===== config.mk =====
export PLATFORM = asap7
export DESIGN_NAME = fifo_wr_arbiter_flat
export DESIGN_NICKNAME = d
export VERILOG_FILES = /design/src/rtl/fifo_arb_pkg.sv /design/src/rtl/fifo_wr_arbiter_if.sv /design/src/rtl/rr_pick.sv /design/src/rtl/fifo_wr_arbiter.sv /design/src/flat_wrapper.sv
export SDC_FILE = /design/constraint.sdc
export NUM_CORES = 1
export LEC_CHECK = 0
export ABC_AREA = 1
export BUFFER_PORTS_ARGS = -buffer_cell BUFx4_ASAP7_75t_R
export CORE_MARGIN = 1.5
export CORE_UTILIZATION = 40
export CORNER = TC
export CTS_BUF_LIST = BUFx4_ASAP7_75t_R
export CTS_CLUSTER_DIAMETER = 5
export DETAILED_ROUTE_END_ITERATION = 8
export GPL_TIMING_DRIVEN = 0
export PLACE_DENSITY = 0.73
export SETUP_SLACK_MARGIN = 5.0
export SLEW_MARGIN = 10
export SYNTH_ARGS = -nofsm -noshare
export SYNTH_HDL_FRONTEND = slang
export SYNTH_SLANG_ARGS = --single-unit

===== constraint.sdc =====
# times in ps, capacitances in fF
create_clock -name clk -period 270 [get_ports clk]
set_input_delay 67.5 -clock clk [delete_from_list [all_inputs] [get_ports clk]]
set_output_delay 67.5 -clock clk [all_outputs]
set_load 0.5 [all_outputs]

===== src/rtl/fifo_arb_pkg.sv =====
// Shared types and width helpers for the FIFO write arbiter.
package fifo_arb_pkg;

    // Arbiter FSM states: waiting for a request, or serving one producer.
    typedef enum logic [0:0] {
        IDLE  = 1'b0,
        BURST = 1'b1
    } arb_state_t;

    // Width of a producer index; never narrower than one bit.
    function automatic int arb_idx_w(input int num_req);
        return (num_req > 1) ? $clog2(num_req) : 1;
    endfunction

    // Width of the per-grant beat counter, wide enough to hold MAX_BURST.
    function automatic int burst_cnt_w(input int max_burst);
        return (max_burst > 0) ? $clog2(max_burst + 1) : 1;
    endfunction

endpackage


===== src/rtl/fifo_wr_arbiter_if.sv =====
// Producer handshakes and FIFO write-port bundle shared by the arbiter
// and whatever drives it (producers plus the downstream FIFO).
interface fifo_wr_arbiter_if
    import fifo_arb_pkg::*;
#(
    parameter int NUM_REQ    = 4,
    parameter int DATA_WIDTH = 8
);
    localparam int IDX_W = arb_idx_w(NUM_REQ);

    logic [NUM_REQ-1:0]            req_valid;
    logic [NUM_REQ*DATA_WIDTH-1:0] req_data;
    logic [NUM_REQ-1:0]            req_ready;
    logic                          fifo_full;
    logic                          fifo_wr_en;
    logic [DATA_WIDTH-1:0]         fifo_wr_data;
    logic                          grant_valid;
    logic [IDX_W-1:0]              grant_id;

    // Environment side: producers present words, FIFO reports full.
    modport master (
        output req_valid,
        output req_data,
        output fifo_full,
        input  req_ready,
        input  fifo_wr_en,
        input  fifo_wr_data,
        input  grant_valid,
        input  grant_id
    );

    // Arbiter side.
    modport slave (
        input  req_valid,
        input  req_data,
        input  fifo_full,
        output req_ready,
        output fifo_wr_en,
        output fifo_wr_data,
        output grant_valid,
        output grant_id
    );

endinterface


===== src/rtl/rr_pick.sv =====
// Rotate-priority encoder: returns the first set request at or above ptr,
// wrapping around past the top index.
module rr_pick #(
    parameter int NUM_REQ = 4,
    parameter int IDX_W   = 2
) (
    input  logic [NUM_REQ-1:0] req,
    input  logic [IDX_W-1:0]   ptr,
    output logic               found,
    output logic [IDX_W-1:0]   index
);

    // Walk the requests starting at ptr; the first hit wins.
    always_comb begin
        int slot;
        slot  = 0;
        found = 1'b0;
        index = '0;
        for (int k = 0; k < NUM_REQ; k++) begin
            slot = int'(ptr) + k;
            if (slot >= NUM_REQ) begin
                slot = slot - NUM_REQ;
            end
            if (!found && req[slot]) begin
                found = 1'b1;
                index = IDX_W'(slot);
            end
        end
    end

endmodule


===== src/rtl/fifo_wr_arbiter.sv =====
// Round-robin write arbiter sharing one synchronous FIFO write port among
// NUM_REQ valid/ready producers. One producer is granted at a time for up
// to MAX_BURST beats; the FIFO write strobe and data are combinational
// from the granted producer, so there is no data latency.
module fifo_wr_arbiter
    import fifo_arb_pkg::*;
#(
    parameter int NUM_REQ    = 4,
    parameter int DATA_WIDTH = 8,
    parameter int MAX_BURST  = 4
) (
    input  logic             clk,
    input  logic             rst,
    fifo_wr_arbiter_if.slave bus
);

    localparam int IDX_W = arb_idx_w(NUM_REQ);
    localparam int CNT_W = burst_cnt_w(MAX_BURST);

    localparam logic [0:0]       ST_IDLE   = IDLE;
    localparam logic [0:0]       ST_BURST  = BURST;
    localparam logic [IDX_W-1:0] LAST_IDX  = IDX_W'(NUM_REQ - 1);
    localparam logic [CNT_W-1:0] LAST_BEAT = CNT_W'(MAX_BURST - 1);

    logic [0:0]            state;
    logic [IDX_W-1:0]      rr_ptr;
    logic [IDX_W-1:0]      grant_id_q;
    logic [CNT_W-1:0]      beat_cnt;

    logic                  pick_found;
    logic [IDX_W-1:0]      pick_idx;
    logic [IDX_W-1:0]      next_ptr;

    logic                  in_burst;
    logic                  gnt_valid;
    logic [DATA_WIDTH-1:0] gnt_data;
    logic                  transfer;
    logic                  last_beat;
    logic [NUM_REQ-1:0]    ready_vec;

    rr_pick #(
        .NUM_REQ (NUM_REQ),
        .IDX_W   (IDX_W)
    ) u_rr_pick (
        .req   (bus.req_valid),
        .ptr   (rr_ptr),
        .found (pick_found),
        .index (pick_idx)
    );

    // The pointer wraps by compare-and-reset so non-power-of-two NUM_REQ
    // never lands on an index that has no producer behind it.
    assign next_ptr = (pick_idx == LAST_IDX) ? '0 : pick_idx + IDX_W'(1);

    assign in_burst  = (state == ST_BURST);
    assign transfer  = in_burst && gnt_valid && !bus.fifo_full;
    assign last_beat = (beat_cnt == LAST_BEAT);

    // Select the granted producer's valid bit and data word.
    always_comb begin
        gnt_valid = 1'b0;
        gnt_data  = '0;
        for (int i = 0; i < NUM_REQ; i++) begin
            if (grant_id_q == IDX_W'(i)) begin
                gnt_valid = bus.req_valid[i];
                gnt_data  = bus.req_data[i*DATA_WIDTH +: DATA_WIDTH];
            end
        end
    end

    // Ready goes only to the granted producer, and only while the FIFO has
    // room; it does not depend on valid, so a full FIFO always backpressures.
    always_comb begin
        ready_vec = '0;
        for (int i = 0; i < NUM_REQ; i++) begin
            if (in_burst && !bus.fifo_full && (grant_id_q == IDX_W'(i))) begin
                ready_vec[i] = 1'b1;
            end
        end
    end

    assign bus.req_ready    = ready_vec;
    assign bus.fifo_wr_en   = transfer;
    assign bus.fifo_wr_data = gnt_data;
    assign bus.grant_valid  = in_burst;
    assign bus.grant_id     = grant_id_q;

    // Grant FSM: arbitrate in IDLE, count beats in BURST, and release on the
    // last beat or as soon as the granted producer stops asserting valid.
    always_ff @(posedge clk) begin
        if (rst) begin
            state      <= ST_IDLE;
            rr_ptr     <= '0;
            grant_id_q <= '0;
            beat_cnt   <= '0;
        end else begin
            case (state)
                ST_IDLE: begin
                    if (pick_found) begin
                        grant_id_q <= pick_idx;
                        rr_ptr     <= next_ptr;
                        beat_cnt   <= '0;
                        state      <= ST_BURST;
                    end
                end
                ST_BURST: begin
                    if (!gnt_valid) begin
                        beat_cnt <= '0;
                        state    <= ST_IDLE;
                    end else if (transfer) begin
                        if (last_beat) begin
                            beat_cnt <= '0;
                            state    <= ST_IDLE;
                        end else begin
                            beat_cnt <= beat_cnt + CNT_W'(1);
                        end
                    end
                end
                default: begin
                    state <= ST_IDLE;
                end
            endcase
        end
    end

endmodule


===== src/flat_wrapper.sv =====
// flat-port wrapper written by rule: the top's interface ports become plain ports
module fifo_wr_arbiter_flat import fifo_arb_pkg::*;
#(
    parameter int NUM_REQ    = 4,
    parameter int DATA_WIDTH = 8,
    parameter int MAX_BURST  = 4
)
  (clk, rst, bus_req_valid, bus_req_data, bus_fifo_full, bus_req_ready, bus_fifo_wr_en, bus_fifo_wr_data, bus_grant_valid, bus_grant_id);
  fifo_wr_arbiter_if #(.NUM_REQ(NUM_REQ), .DATA_WIDTH(DATA_WIDTH)) bus_i ();
  input  logic clk;
  input  logic rst;
  input wire logic [$bits(bus_i.req_valid)-1:0] bus_req_valid;
  input wire logic [$bits(bus_i.req_data)-1:0] bus_req_data;
  input wire logic [$bits(bus_i.fifo_full)-1:0] bus_fifo_full;
  output wire logic [$bits(bus_i.req_ready)-1:0] bus_req_ready;
  output wire logic [$bits(bus_i.fifo_wr_en)-1:0] bus_fifo_wr_en;
  output wire logic [$bits(bus_i.fifo_wr_data)-1:0] bus_fifo_wr_data;
  output wire logic [$bits(bus_i.grant_valid)-1:0] bus_grant_valid;
  output wire logic [$bits(bus_i.grant_id)-1:0] bus_grant_id;
  assign bus_i.req_valid = bus_req_valid;
  assign bus_i.req_data = bus_req_data;
  assign bus_i.fifo_full = bus_fifo_full;
  assign bus_req_ready = bus_i.req_ready;
  assign bus_fifo_wr_en = bus_i.fifo_wr_en;
  assign bus_fifo_wr_data = bus_i.fifo_wr_data;
  assign bus_grant_valid = bus_i.grant_valid;
  assign bus_grant_id = bus_i.grant_id;
  fifo_wr_arbiter #(.NUM_REQ(NUM_REQ), .DATA_WIDTH(DATA_WIDTH), .MAX_BURST(MAX_BURST)) u_core (.clk(clk), .rst(rst), .bus(bus_i));
endmodule

==> summary.md, run 1 <==
| Metric | Value |
|---|---|
| PD cells | `21760 nW/um^2` |
| CP required | `203 ps` |
| Psw | `0.0002296 W` |
| Instance count of the mapped netlist | `127` |
| CTS root buffer | `BUFx4` |
| First-pass GRT wire length | `639 um` |
| Seq/Total Area, Yosys | `0.1586` |
| Fmax | `3061 MHz` |
| Area after DPL | `21.56 sq um` |
| Fin cells | `253` |
| Fin util | `0.6972` |
| Antenna diodes | `0` |
| Internal power | `0.0003154 W` |
| R2r setup slk | `-8 ps` |
| RSZ-0062 raised after global routing | `yes` |
| Final wirelength | `424 um` |
| Min cycle time layout | `326.7 ps` |
| Synth cell types | `25` |
| Initial DRC Count | `24` |
| Hold depth | `2` |
| Synth top area cells | `DFFHQNx1 (16%), NAND2x1 (8.9%), OAI21x1 (7.9%)` |
| Routed vias | `1470` |
| Num ports | `55` |
| Vias in the first global route | `1405` |
| CP endpoint kind | `primary output` |
| Detailed placer's ending HPWL | `345.2 um` |
| Worst R2R Start | `u_core.rr_ptr[0]$_SDFFE_PP0P_` |
| Critical R2R Capture | `u_core.rr_ptr[1]$_SDFFE_PP0P_` |
| Clock transition at path regs | `13 ps` |
| Failing checks | `setup timing` |
| Placer Congestion | `0.5447` |
| Sw frac | `0.4212` |
| Status | `finished, violations left` |
| CP cell instances | `INVx3, NAND2x2, INVx3, AO221x1, AO21x1, OA21x2, BUFx6f` |
| Clock power share | `0.072` |
| Fin worst setup slack | `-56.73 ps` |
| Most frequent cells in the layout | `BUFx4 (45), BUFx3 (21), NAND2x2 (11), AO21x1 (11)` |
| Pins Over Slew Limit | `0` |
| Largest net degree at the start of global routing | `9` |
| Area Overhead vs Synth | `70.27%` |
| FF+latch area | `2.347 sq um` |
| Period utilization | `1.210` |
| Critical path startpoint category | `flop` |
| Crit-path slowest cell | `DFFHQNx1` |
| Final-layout fill cell count | `203` |
| Skew final | `2.112 ps` |
| CTS tree | `done` |
| Final instance area | `25.05 sq um` |
| Worst-margin pin slew | `48.91 ps` |
| Crit-path leading delay family | `compound AO/OA/AOI/OAI gates` |
| DR vias/cell | `5.810` |
| P_leak | `24.03 nW` |
| Core area | `35.93 sq um` |
| H-tree depth | `1` |
| Die width | `9.064 um` |
| Top cell type by total area after synthesis | `DFFHQNx1` |
| Type of the most critical hold path | `input port to flop` |
| WP data arrival | `259 ps` |
| Syn Area/Cell | `0.1158 sq um` |
| Overflow after GRT | `0` |
| Share of cells above drive strength 1 | `0.6124` |
| Max_slew headroom | `0.8471` |
| Worst VDD drop | `5.630 mV` |
| Footprint of the multi-input gates | `11.71 sq um` |
| CTS Sinks | `8` |
| Hold Path End | `u_core.rr_ptr[1]$_SDFFE_PP0P_` |
| Clock Latency Late Sink | `47 ps` |
| Nets | `249` |
| Port bufs | `53` |
| Synth Cell Area | `14.71 sq um` |
| Post-Place Cells | `224` |
| Share of the synthesized area in the top cell type | `0.1586` |
| #FFs+latches synth | `8` |
| Setup Viol. Count Final | `16` |
| Worst R2R Path Depth | `10` |
| Kind of critical path | `flop to primary output` |
| Pre-antenna DRT Iters | `3` |
| Die H | `9.064 um` |
| Seq pwr share | `0.122` |
| Worst Hold Launch | `rst` |
| Logic pwr share | `0.806` |
| Most frequent CP cell | `INVx3` |
| Die area | `82.16 sq um` |
| Worst path buffer plus inverter count | `3` |
| Antenna Nets Post-Route | `0` |
| Post-route DRC | `0` |
| Warnings from Yosys | `1` |
| Critical path's largest stage delay | `67 ps` |
| Synth Net Count | `166` |
| Setup TNS | `-533.6 ps` |
| GRT Util Overall | `0.06105` |
| Clock Path Buffers | `2` |
| CP max FO | `5` |
| Post-DR wirelength/cell | `1.676 um` |
| Hold Vio Cnt, Final | `0` |
| Max Cap Viol | `0` |
| Total CTS buffers | `3` |
| # rows | `22` |
| Initial Util | `0.4095` |
| Commonest non-fill, non-tap cell in the layout | `BUFx4` |
cell usage after synthesis (all sizes together):
library cell,n
OA21,8
NAND3,1
BUF,2
DFFHQN,8
OR2,2
AO221,6
AO22,3
NAND2,20
AOI21,7
OAI21,10
AOI211,2
AND2,5
NOR3,2
AO21,11
OA22,2
NOR2,16
XOR2,1
AND3,6
INV,15
how the worst max path moves through the flow:
stage,startpoint,to,slack [ps],depth (start not counted)
final,u_core.bus.grant_id[1]$_SDFFE_PP0P_,bus_fifo_wr_data[5],-57,7
after global routing,u_core.bus.grant_id[1]$_SDFFE_PP0P_,bus_fifo_wr_data[5],-65,7
after CTS,u_core.bus.grant_id[1]$_SDFFE_PP0P_,bus_fifo_wr_data[5],-53,7
after detailed placement,u_core.bus.grant_id[0]$_SDFFE_PP0P_,bus_fifo_wr_data[5],-40,7
after global placement,u_core.bus.grant_id[0]$_SDFFE_PP0P_,bus_fifo_wr_data[5],-37,7
after floorplan,u_core.bus.grant_id[0]$_SDFFE_PP0P_,bus_fifo_wr_data[7],3,6
worst register-to-register path, delay by kind of cell, from the launching register on:
kind / cells / stage delay (ps)
compound gates: 5 / 83
buf+inv: 1 / 31
flops: 1 / 77
simple gates: 4 / 77
power groups by stage:
| stage | Clock [W] | Combinational [W] | Sequential (W) |
|---|---|---|---|
| final | 0.0000394 | 0.000439 | 0.0000662 |
| after global routing | 0.0000404 | 0.000458 | 0.0000671 |
| after CTS | 0.0000393 | 0.000413 | 0.0000659 |
| after detailed placement | 0 | 0.000354 | 0.0000690 |
| after global placement | 0 | 0.000349 | 0.0000684 |
| after floorplan | 0 | 0.000267 | 0.0000675 |
state kept, by name (all words and copies together) (netlist names):
name / cells
u_core.beat_cnt: 3
u_core.bus.grant_id: 2
u_core.rr_ptr: 2
u_core.bus.grant_valid: 1
layer usage:
layer,track usage,vias to the layer above,wire (um)
M1,-,604,-
M2,0.1258,749,151
M3,0.1257,79,193
M4,0.01644,38,34
M5,0.02778,0,44
M6,0,0,0
M7,0,-,0
layout make-up:
cell class / instances / area share
Multi-Input combinational cell: 102 / 0.4674
Tap cell: 44 / 0.05122
Timing Repair inverter: 1 / 0.002328
Timing Repair Buffer: 77 / 0.3219
Inverter: 15 / 0.03376
Clock buffer: 4 / 0.01630
Buffer: 2 / 0.01339
Sequential cell: 8 / 0.09371
logic make-up after synthesis:
family | Yosys count | synth area share
and+or+nand+nor | 52 | 0.3677
DFF | 8 | 0.1586
AOI/OAI and AO/OA | 49 | 0.3855
buffers and inverters | 17 | 0.07730
xor gates and xnor gates | 1 | 0.01090
stage by stage:
stage	setup slack, ps	total power [W]	hold slack [ps]
floorplan	3.036	0.0003348	51.56
global placement	-37.43	0.0004173	53.77
detailed placement	-39.83	0.0004226	54.31
CTS	-53.22	0.0005177	40.54
global route	-65.07	0.0005656	41.15
finish	-56.73	0.0005451	40.35
what timing repair did:
| item | CTS | global route |
|---|---|---|
| hold buffers | 0 | 0 |
| pin swaps | 9 | 22 |
| setup buffers | 16 | 8 |
| endpoints found under the setup margin | 18 | 20 |
| gates resized for setup | 22 | 9 |
| gates cloned | 1 | 0 |
Power figures use the tool's default switching activity.
==> run 2, diff against run 1 <==
Settings changed: CELL_PAD_IN_SITES_DETAIL_PLACEMENT set to 0, CELL_PAD_IN_SITES_GLOBAL_PLACEMENT set to 1, CORE_UTILIZATION 40 to 32, GPL_TIMING_DRIVEN 0 to 1, PLACE_DENSITY 0.73 to not set, PLACE_DENSITY_LB_ADDON set to 0.1, TNS_END_PERCENT set to 50.
==> summary.md, run 2 (same netlist as run 1, synthesis figures left out) <==
| Metric | Value |
|---|---|
| Status | `finished, violations left` |
| Failing checks | `setup timing` |
| Worst VDD drop | `3.268 mV (-42%)` |
| Setup Viol. Count Final | `16 (unchanged)` |
| Worst path buffer plus inverter count | `4 (+1)` |
| Nets | `246 (-1.2%)` |
| Area after DPL | `23.28 sq um (+8.0%)` |
| Initial Util | `0.3363 (-0.07316)` |
| Min cycle time layout | `325.7 ps (-1.038 ps)` |
| First-pass GRT wire length | `678 um (+6.1%)` |
| Clock Latency Late Sink | `46 ps (about the same)` |
| Initial DRC Count | `24 (unchanged)` |
| Fin worst setup slack | `-55.69 ps (+1.038 ps)` |
| Biggest register | `u_core.beat_cnt` |
| Post-Place Cells | `248 (+11%)` |
| GRT Util Overall | `0.05399 (-0.007064)` |
| Die area | `95.65 sq um (+16%)` |
| Grt M2 use | `0.1124 (-0.01341)` |
| Pre-antenna DRT Iters | `3 (unchanged)` |
| Fmax | `3070 MHz (+0.32%)` |
| Final-layout fill cell count | `247 (+22%)` |
| Hold-fix buffers, CTS | `0 (unchanged)` |
| Period utilization | `1.206 (-0.003845)` |
| Commonest non-fill, non-tap cell in the layout | `BUFx4` |
| Post-DR wirelength/cell | `1.622 um (-3.2%)` |
| H-tree depth | `1 (unchanged)` |
| Final Power | `0.0005164 W (-5.3%)` |
| Port bufs | `54 (+1.9%)` |
| Post-route DRC | `0 (unchanged)` |
| Placer Congestion | `0.5215 (-4.3%)` |
| Routed vias | `1431 (-2.7%)` |
| Overflow after GRT | `0 (unchanged)` |
| Most used routing layer | `M2` |
| Num ports | `55 (unchanged)` |
| PD cells | `21320 nW/um^2 (-2.0%)` |
| CP endpoint kind | `primary output` |
| CTS tree | `done` |
| RSZ-0062 raised after global routing | `yes` |
| Critical path startpoint category | `flop` |
| Critical path's largest stage delay | `67 ps (about the same)` |
| Final instance area | `24.22 sq um (-3.3%)` |
| Die width | `9.780 um (+7.9%)` |
| Total CTS buffers | `3 (unchanged)` |
| Clock transition at path regs | `13 ps (about the same)` |
| CTS root buffer | `BUFx4` |
| Max_slew headroom | `0.8519 (+0.004756)` |
| Detailed placer's ending HPWL | `368.9 um (+6.9%)` |
| M3 GRT Util | `0.1071 (-0.01858)` |
| Grt M4 use | `0.01582 (-0.0006238)` |
| DR vias/cell | `5.634 (-3.0%)` |
| Area Overhead vs Synth | `64.62%` |
| P_leak | `22.22 nW (-7.5%)` |
| Most frequent CP cell | `INVx3` |
| Crit-path leading delay family | `buffers and inverters` |
| Die H | `9.780 um (+7.9%)` |
| WP data arrival | `258 ps (about the same)` |
| Most frequent cells in the layout | `BUFx4 (50), BUFx3 (22), NAND2x1 (14)` |
| Antenna Nets Post-Route | `0 (unchanged)` |
| Worst-margin pin slew | `47.39 ps (-1.522 ps)` |
| CP cell instances | `INVx3, NAND2x2, INVx3, BUFx3, AO21x1, OA22x2, BUFx4` |
| CP max FO | `8 (+3)` |
| Share of cells above drive strength 1 | `0.5825 (-0.02992)` |
| Clock Path Buffers | `2 (unchanged)` |
| CTS Sinks | `8 (unchanged)` |
| Kind of critical path | `flop to primary output` |
| Vias in the first global route | `1469 (+4.6%)` |
| Pins Over Slew Limit | `0 (unchanged)` |
| # rows | `24 (+9.1%)` |
| Skew final | `1.345 ps (-0.7668 ps)` |
| CP required | `203 ps (about the same)` |
| Final wirelength | `412 um (-2.8%)` |
| Hold Vio Cnt, Final | `0 (unchanged)` |
| Largest net degree at the start of global routing | `12 (+3)` |
| Antenna diodes | `0 (unchanged)` |
| Max Cap Viol | `0 (unchanged)` |
| Fin cells | `254 (+0.40%)` |
| Type of the most critical hold path | `input port to flop` |
| Max reg flops | `3 (unchanged)` |
| Core area | `43.74 sq um (+22%)` |
| Crit-path slowest cell | `DFFHQNx1` |
## run 2: path summary, 6_finish.rpt
path | from | end | slack [ps] | cells past startpoint
setup / recovery | u_core.bus.grant_id[0]$_SDFFE_PP0P_ | bus_fifo_wr_data[4] | -56 | 7
hold reg to reg | u_core.beat_cnt[2]$_SDFFE_PP0P_ | u_core.beat_cnt[2]$_SDFFE_PP0P_ | 53 | 1
hold / removal | rst | u_core.bus.grant_valid$_SDFF_PP0_ | 41 | 2
setup reg to reg | u_core.rr_ptr[0]$_SDFFE_PP0P_ | u_core.rr_ptr[1]$_SDFFE_PP0P_ | -6 | 13
## run 2: repair_timing
action                     4_1_cts  5_1_grt
resized for setup               15        0
pin swaps                        2        0
setup endpoints to repair       17       20
setup buffers                    2        0
## run 2: area by class of cell
class	instances	area (sq um)	share of cell area
clock buffer	4	0.4082	0.01686
tap	48	1.400	0.05780
inverter	15	0.8311	0.03432
timing repair buffer	77	7.873	0.3251
sequential	8	2.347	0.09693
multi-input combinational	102	11.36	0.4690
## run 2: per-stage QoR
| stage | hold slack [ps] | utilization | setup TNS, ps | setup WS [ps] |
|---|---|---|---|---|
| after global routing | 41.33 | 0.5537 | -696.9 | -65.10 |
| after global placement | 53.31 | 0.5323 | -78.15 | -8.661 |
| final | 40.83 | 0.5537 | -519.5 | -55.69 |
| after CTS | 40.70 | 0.5537 | -543.2 | -56.98 |
| after floorplan | 51.56 | - | 0 | 1.493 |
| after detailed placement | 52.93 | 0.5323 | -92.21 | -12.43 |
## run 2: per-layer routing
metal	up-vias	wire, um
M1	598	-
M2	712	160
M3	80	184
M4	39	31
M5	2	35
M6	0	0
M7	-	0
## run 2: power breakdown
part / leakage, nW / internal [W] / switching, W
clock: 0.477 / 0.0000263 / 0.0000122
combinational: 19.9 / 0.000221 / 0.000196
sequential: 1.85 / 0.0000528 / 0.00000892
total: 22.2 / 0.000300 / 0.000217
==> run 3, diff against run 2 <==
Settings changed: ABC_AREA 1 to not set, CORE_UTILIZATION 32 to 30.
==> summary.md, run 3 <==
| Metric | Value |
|---|---|
| #FFs+latches synth | `8 (unchanged)` |
| CP endpoint kind | `primary output` |
| Share of the synthesized area in the top cell type | `0.1837 (+0.02512)` |
| Vias in the first global route | `1326 (-9.7%)` |
| Critical path startpoint category | `flop` |
| Synth top area cells | `DFFHQNx1 (18%), AO21x1 (17%), AND2x2 (12%)` |
| Hold depth | `2 (unchanged)` |
| Clock transition at path regs | `13 ps (about the same)` |
| Status | `finished, violations left` |
| Pre-antenna DRT Iters | `3 (unchanged)` |
| Die area | `90.36 sq um (-5.5%)` |
| Setup Viol. Count Final | `12 (-4)` |
| Hold-fix buffers, CTS | `0 (unchanged)` |
| Routed vias | `1339 (-6.4%)` |
| Top-count cell post-synth | `AO21x1` |
| CP max FO | `7 (-1)` |
| Final wirelength | `366 um (-11%)` |
| Post-DR wirelength/cell | `1.538 um (-5.2%)` |
| Min cycle time layout | `325.2 ps (-0.4567 ps)` |
| Final-layout fill cell count | `258 (+4.5%)` |
| Area Overhead vs Synth | `65.33%` |
| Instance count of the mapped netlist | `126 (-0.79%)` |
| Top cell type by total area after synthesis | `DFFHQNx1` |
| Nets | `233 (-5.3%)` |
| CTS Sinks | `8 (unchanged)` |
| Initial DRC Count | `8 (-67%)` |
| Type of the most critical hold path | `input port to flop` |
| Share of cells above drive strength 1 | `0.6250 (+0.04248)` |
| Overflow after GRT | `0 (unchanged)` |
| Worst R2R Path Depth | `7 (-6)` |
| Most frequent cells in the layout | `BUFx4 (55), AO21x1 (24), AND2x2 (17)` |
| First-pass GRT wire length | `568 um (-16%)` |
| Max reg flops | `3 (unchanged)` |
| Area after DPL | `20.38 sq um (-12%)` |
| Fin worst setup slack | `-55.24 ps (+0.4567 ps)` |
| Antenna diodes | `0 (unchanged)` |
| Core area | `40.24 sq um (-8.0%)` |
| Hold Vio Cnt, Final | `0 (unchanged)` |
| Period utilization | `1.205 (-0.001691)` |
| Seq/Total Area, Yosys | `0.1837 (+0.02512)` |
| Detailed placer's ending HPWL | `323.9 um (-12%)` |
| # rows | `23 (-4.2%)` |
| Synth Net Count | `165 (-0.60%)` |
| Warnings from Yosys | `1 (unchanged)` |
| WP data arrival | `258 ps (about the same)` |
| Max Cap Viol | `0 (unchanged)` |
| Clock Path Buffers | `2 (unchanged)` |
| Worst-margin pin slew | `65.34 ps (+17.95 ps)` |
| Die width | `9.506 um (-2.8%)` |
| P_leak | `20.64 nW (-7.1%)` |
| Initial Util | `0.3156 (-0.02075)` |
| Placer Congestion | `0.4987 (-4.4%)` |
| Pins Over Slew Limit | `0 (unchanged)` |
| Ys flop type | `DFFHQNx1` |
| H-tree depth | `1 (unchanged)` |
| Syn Area/Cell | `0.1008 sq um (-13%)` |
| Fmax | `3075 MHz (+0.14%)` |
| Largest net degree at the start of global routing | `19 (+7)` |
| PD cells | `9180 nW/um^2 (-57%)` |
| Post-route DRC | `0 (unchanged)` |
| Final instance area | `21.00 sq um (-13%)` |
| Worst VDD drop | `2.641 mV (-19%)` |
| Biggest register | `u_core.beat_cnt` |
| Final Power | `0.0001927 W (-63%)` |
| Commonest non-fill, non-tap cell in the layout | `BUFx4` |
| Failing checks | `setup timing` |
| Port bufs | `54 (unchanged)` |
| Clock Latency Late Sink | `46 ps (about the same)` |
| CTS root buffer | `BUFx4` |
| Ys async rst share | `0 (unchanged)` |
| CP required | `203 ps (about the same)` |
| Num ports | `55 (unchanged)` |
| Skew final | `1.095 ps (-0.2505 ps)` |
| Total CTS buffers | `3 (unchanged)` |
| Kind of critical path | `flop to primary output` |
| Antenna Nets Post-Route | `0 (unchanged)` |
| CTS tree | `done` |
| Die H | `9.506 um (-2.8%)` |
| Max_slew headroom | `0.7958 (-0.05609)` |
| DR vias/cell | `5.626 (-0.14%)` |
| Synth Cell Area | `12.70 sq um (-14%)` |
| RSZ-0062 raised after global routing | `yes` |
| Synth cell count leaders | `AO21x1 (24), AND2x2 (17), INVx1 (13)` |
| Synth cell types | `19 (-24%)` |
| GRT Util Overall | `0.04821 (-0.005771)` |
==> run 3: cell count changes after synthesis, moves of 6 or more <==
cell     delta
OAI21x1     -7
OA211x2     +7
NAND2x1     -7
AO21x1     +13
BUFx2       +6
OR2x2       +7
NOR2x1      -8
AO221x1     -6
AND2x2     +13
==> run 3: report_power, final <==
group	switching (W)	leakage [nW]	internal [W]
sequential	0.00000519	1.80	0.0000406
clock	0.0000123	0.358	0.0000199
combinational	0.0000387	18.5	0.0000760
==> run 3: through the flow <==
step                worst slack, ps  hold slack [ps]  utilization  setup TNS, ps  instances
floorplan                     9.641            60.80            -              0        126
global placement             -7.144            62.98       0.5065         -23.81        233
detailed placement           -7.511            64.65       0.5065         -30.04        233
CTS                          -55.38            40.92       0.5159         -493.5        236
global route                 -62.46            40.39       0.5217         -578.4        238
finish                       -55.24            41.22       0.5217         -491.0        238
==> run 3: repair_timing <==
item                                    4_1_cts  5_1_grt
cloned                                        0        1
resized for setup                             2        2
endpoints found under the setup margin       12       12
pin swaps                                     2        3
setup buffers                                 0        1
==> run 3: layout make-up <==
class / count / area (sq um) / area share
multi-input combinational: 97 / 9.200 / 0.4382
inverter: 13 / 0.5686 / 0.02708
tap: 46 / 1.341 / 0.06389
timing repair buffer: 71 / 7.246 / 0.3451
clock buffer: 3 / 0.3062 / 0.01458
sequential: 8 / 2.333 / 0.1111
==> run 3: cells by family after synthesis <==
logic type	Yosys count	synth area share
buffers and inverters	21	0.09185
AOI/OAI and AO/OA	48	0.3743
xor gates and xnor gates	1	0.01263
DFF	8	0.1837
and+or+nand+nor	48	0.3375
==> run 3: metal layers <==
| layer | track usage | wire length, um |
|---|---|---|
| M2 | 0.09197 | 129 |
| M3 | 0.09754 | 174 |
| M4 | 0.01460 | 24 |
| M5 | 0.03168 | 36 |
| M6 | 0 | 0 |
| M7 | 0 | 0 |
==> run 3: worst max-delay path, cell delays in order, from the launching register on <==
cell	delay (ps)
DFFHQNx1	68
BUFx6f	28
NAND2x1	9
OA211x2	37
OR3x2	39
NOR2x1	13
BUFx4f	18
==> run 3: final timing paths <==
kind                                  startpoint                         endpoint  slack (ps)
min                                          rst  u_core.beat_cnt[1]$_SDFFE_PP0P_          41
min reg2reg      u_core.beat_cnt[2]$_SDFFE_PP0P_  u_core.beat_cnt[2]$_SDFFE_PP0P_          64
max reg2reg  u_core.bus.grant_id[1]$_SDFFE_PP0P_  u_core.beat_cnt[2]$_SDFFE_PP0P_          13
max          u_core.bus.grant_id[1]$_SDFFE_PP0P_                   bus_fifo_wr_en         -55
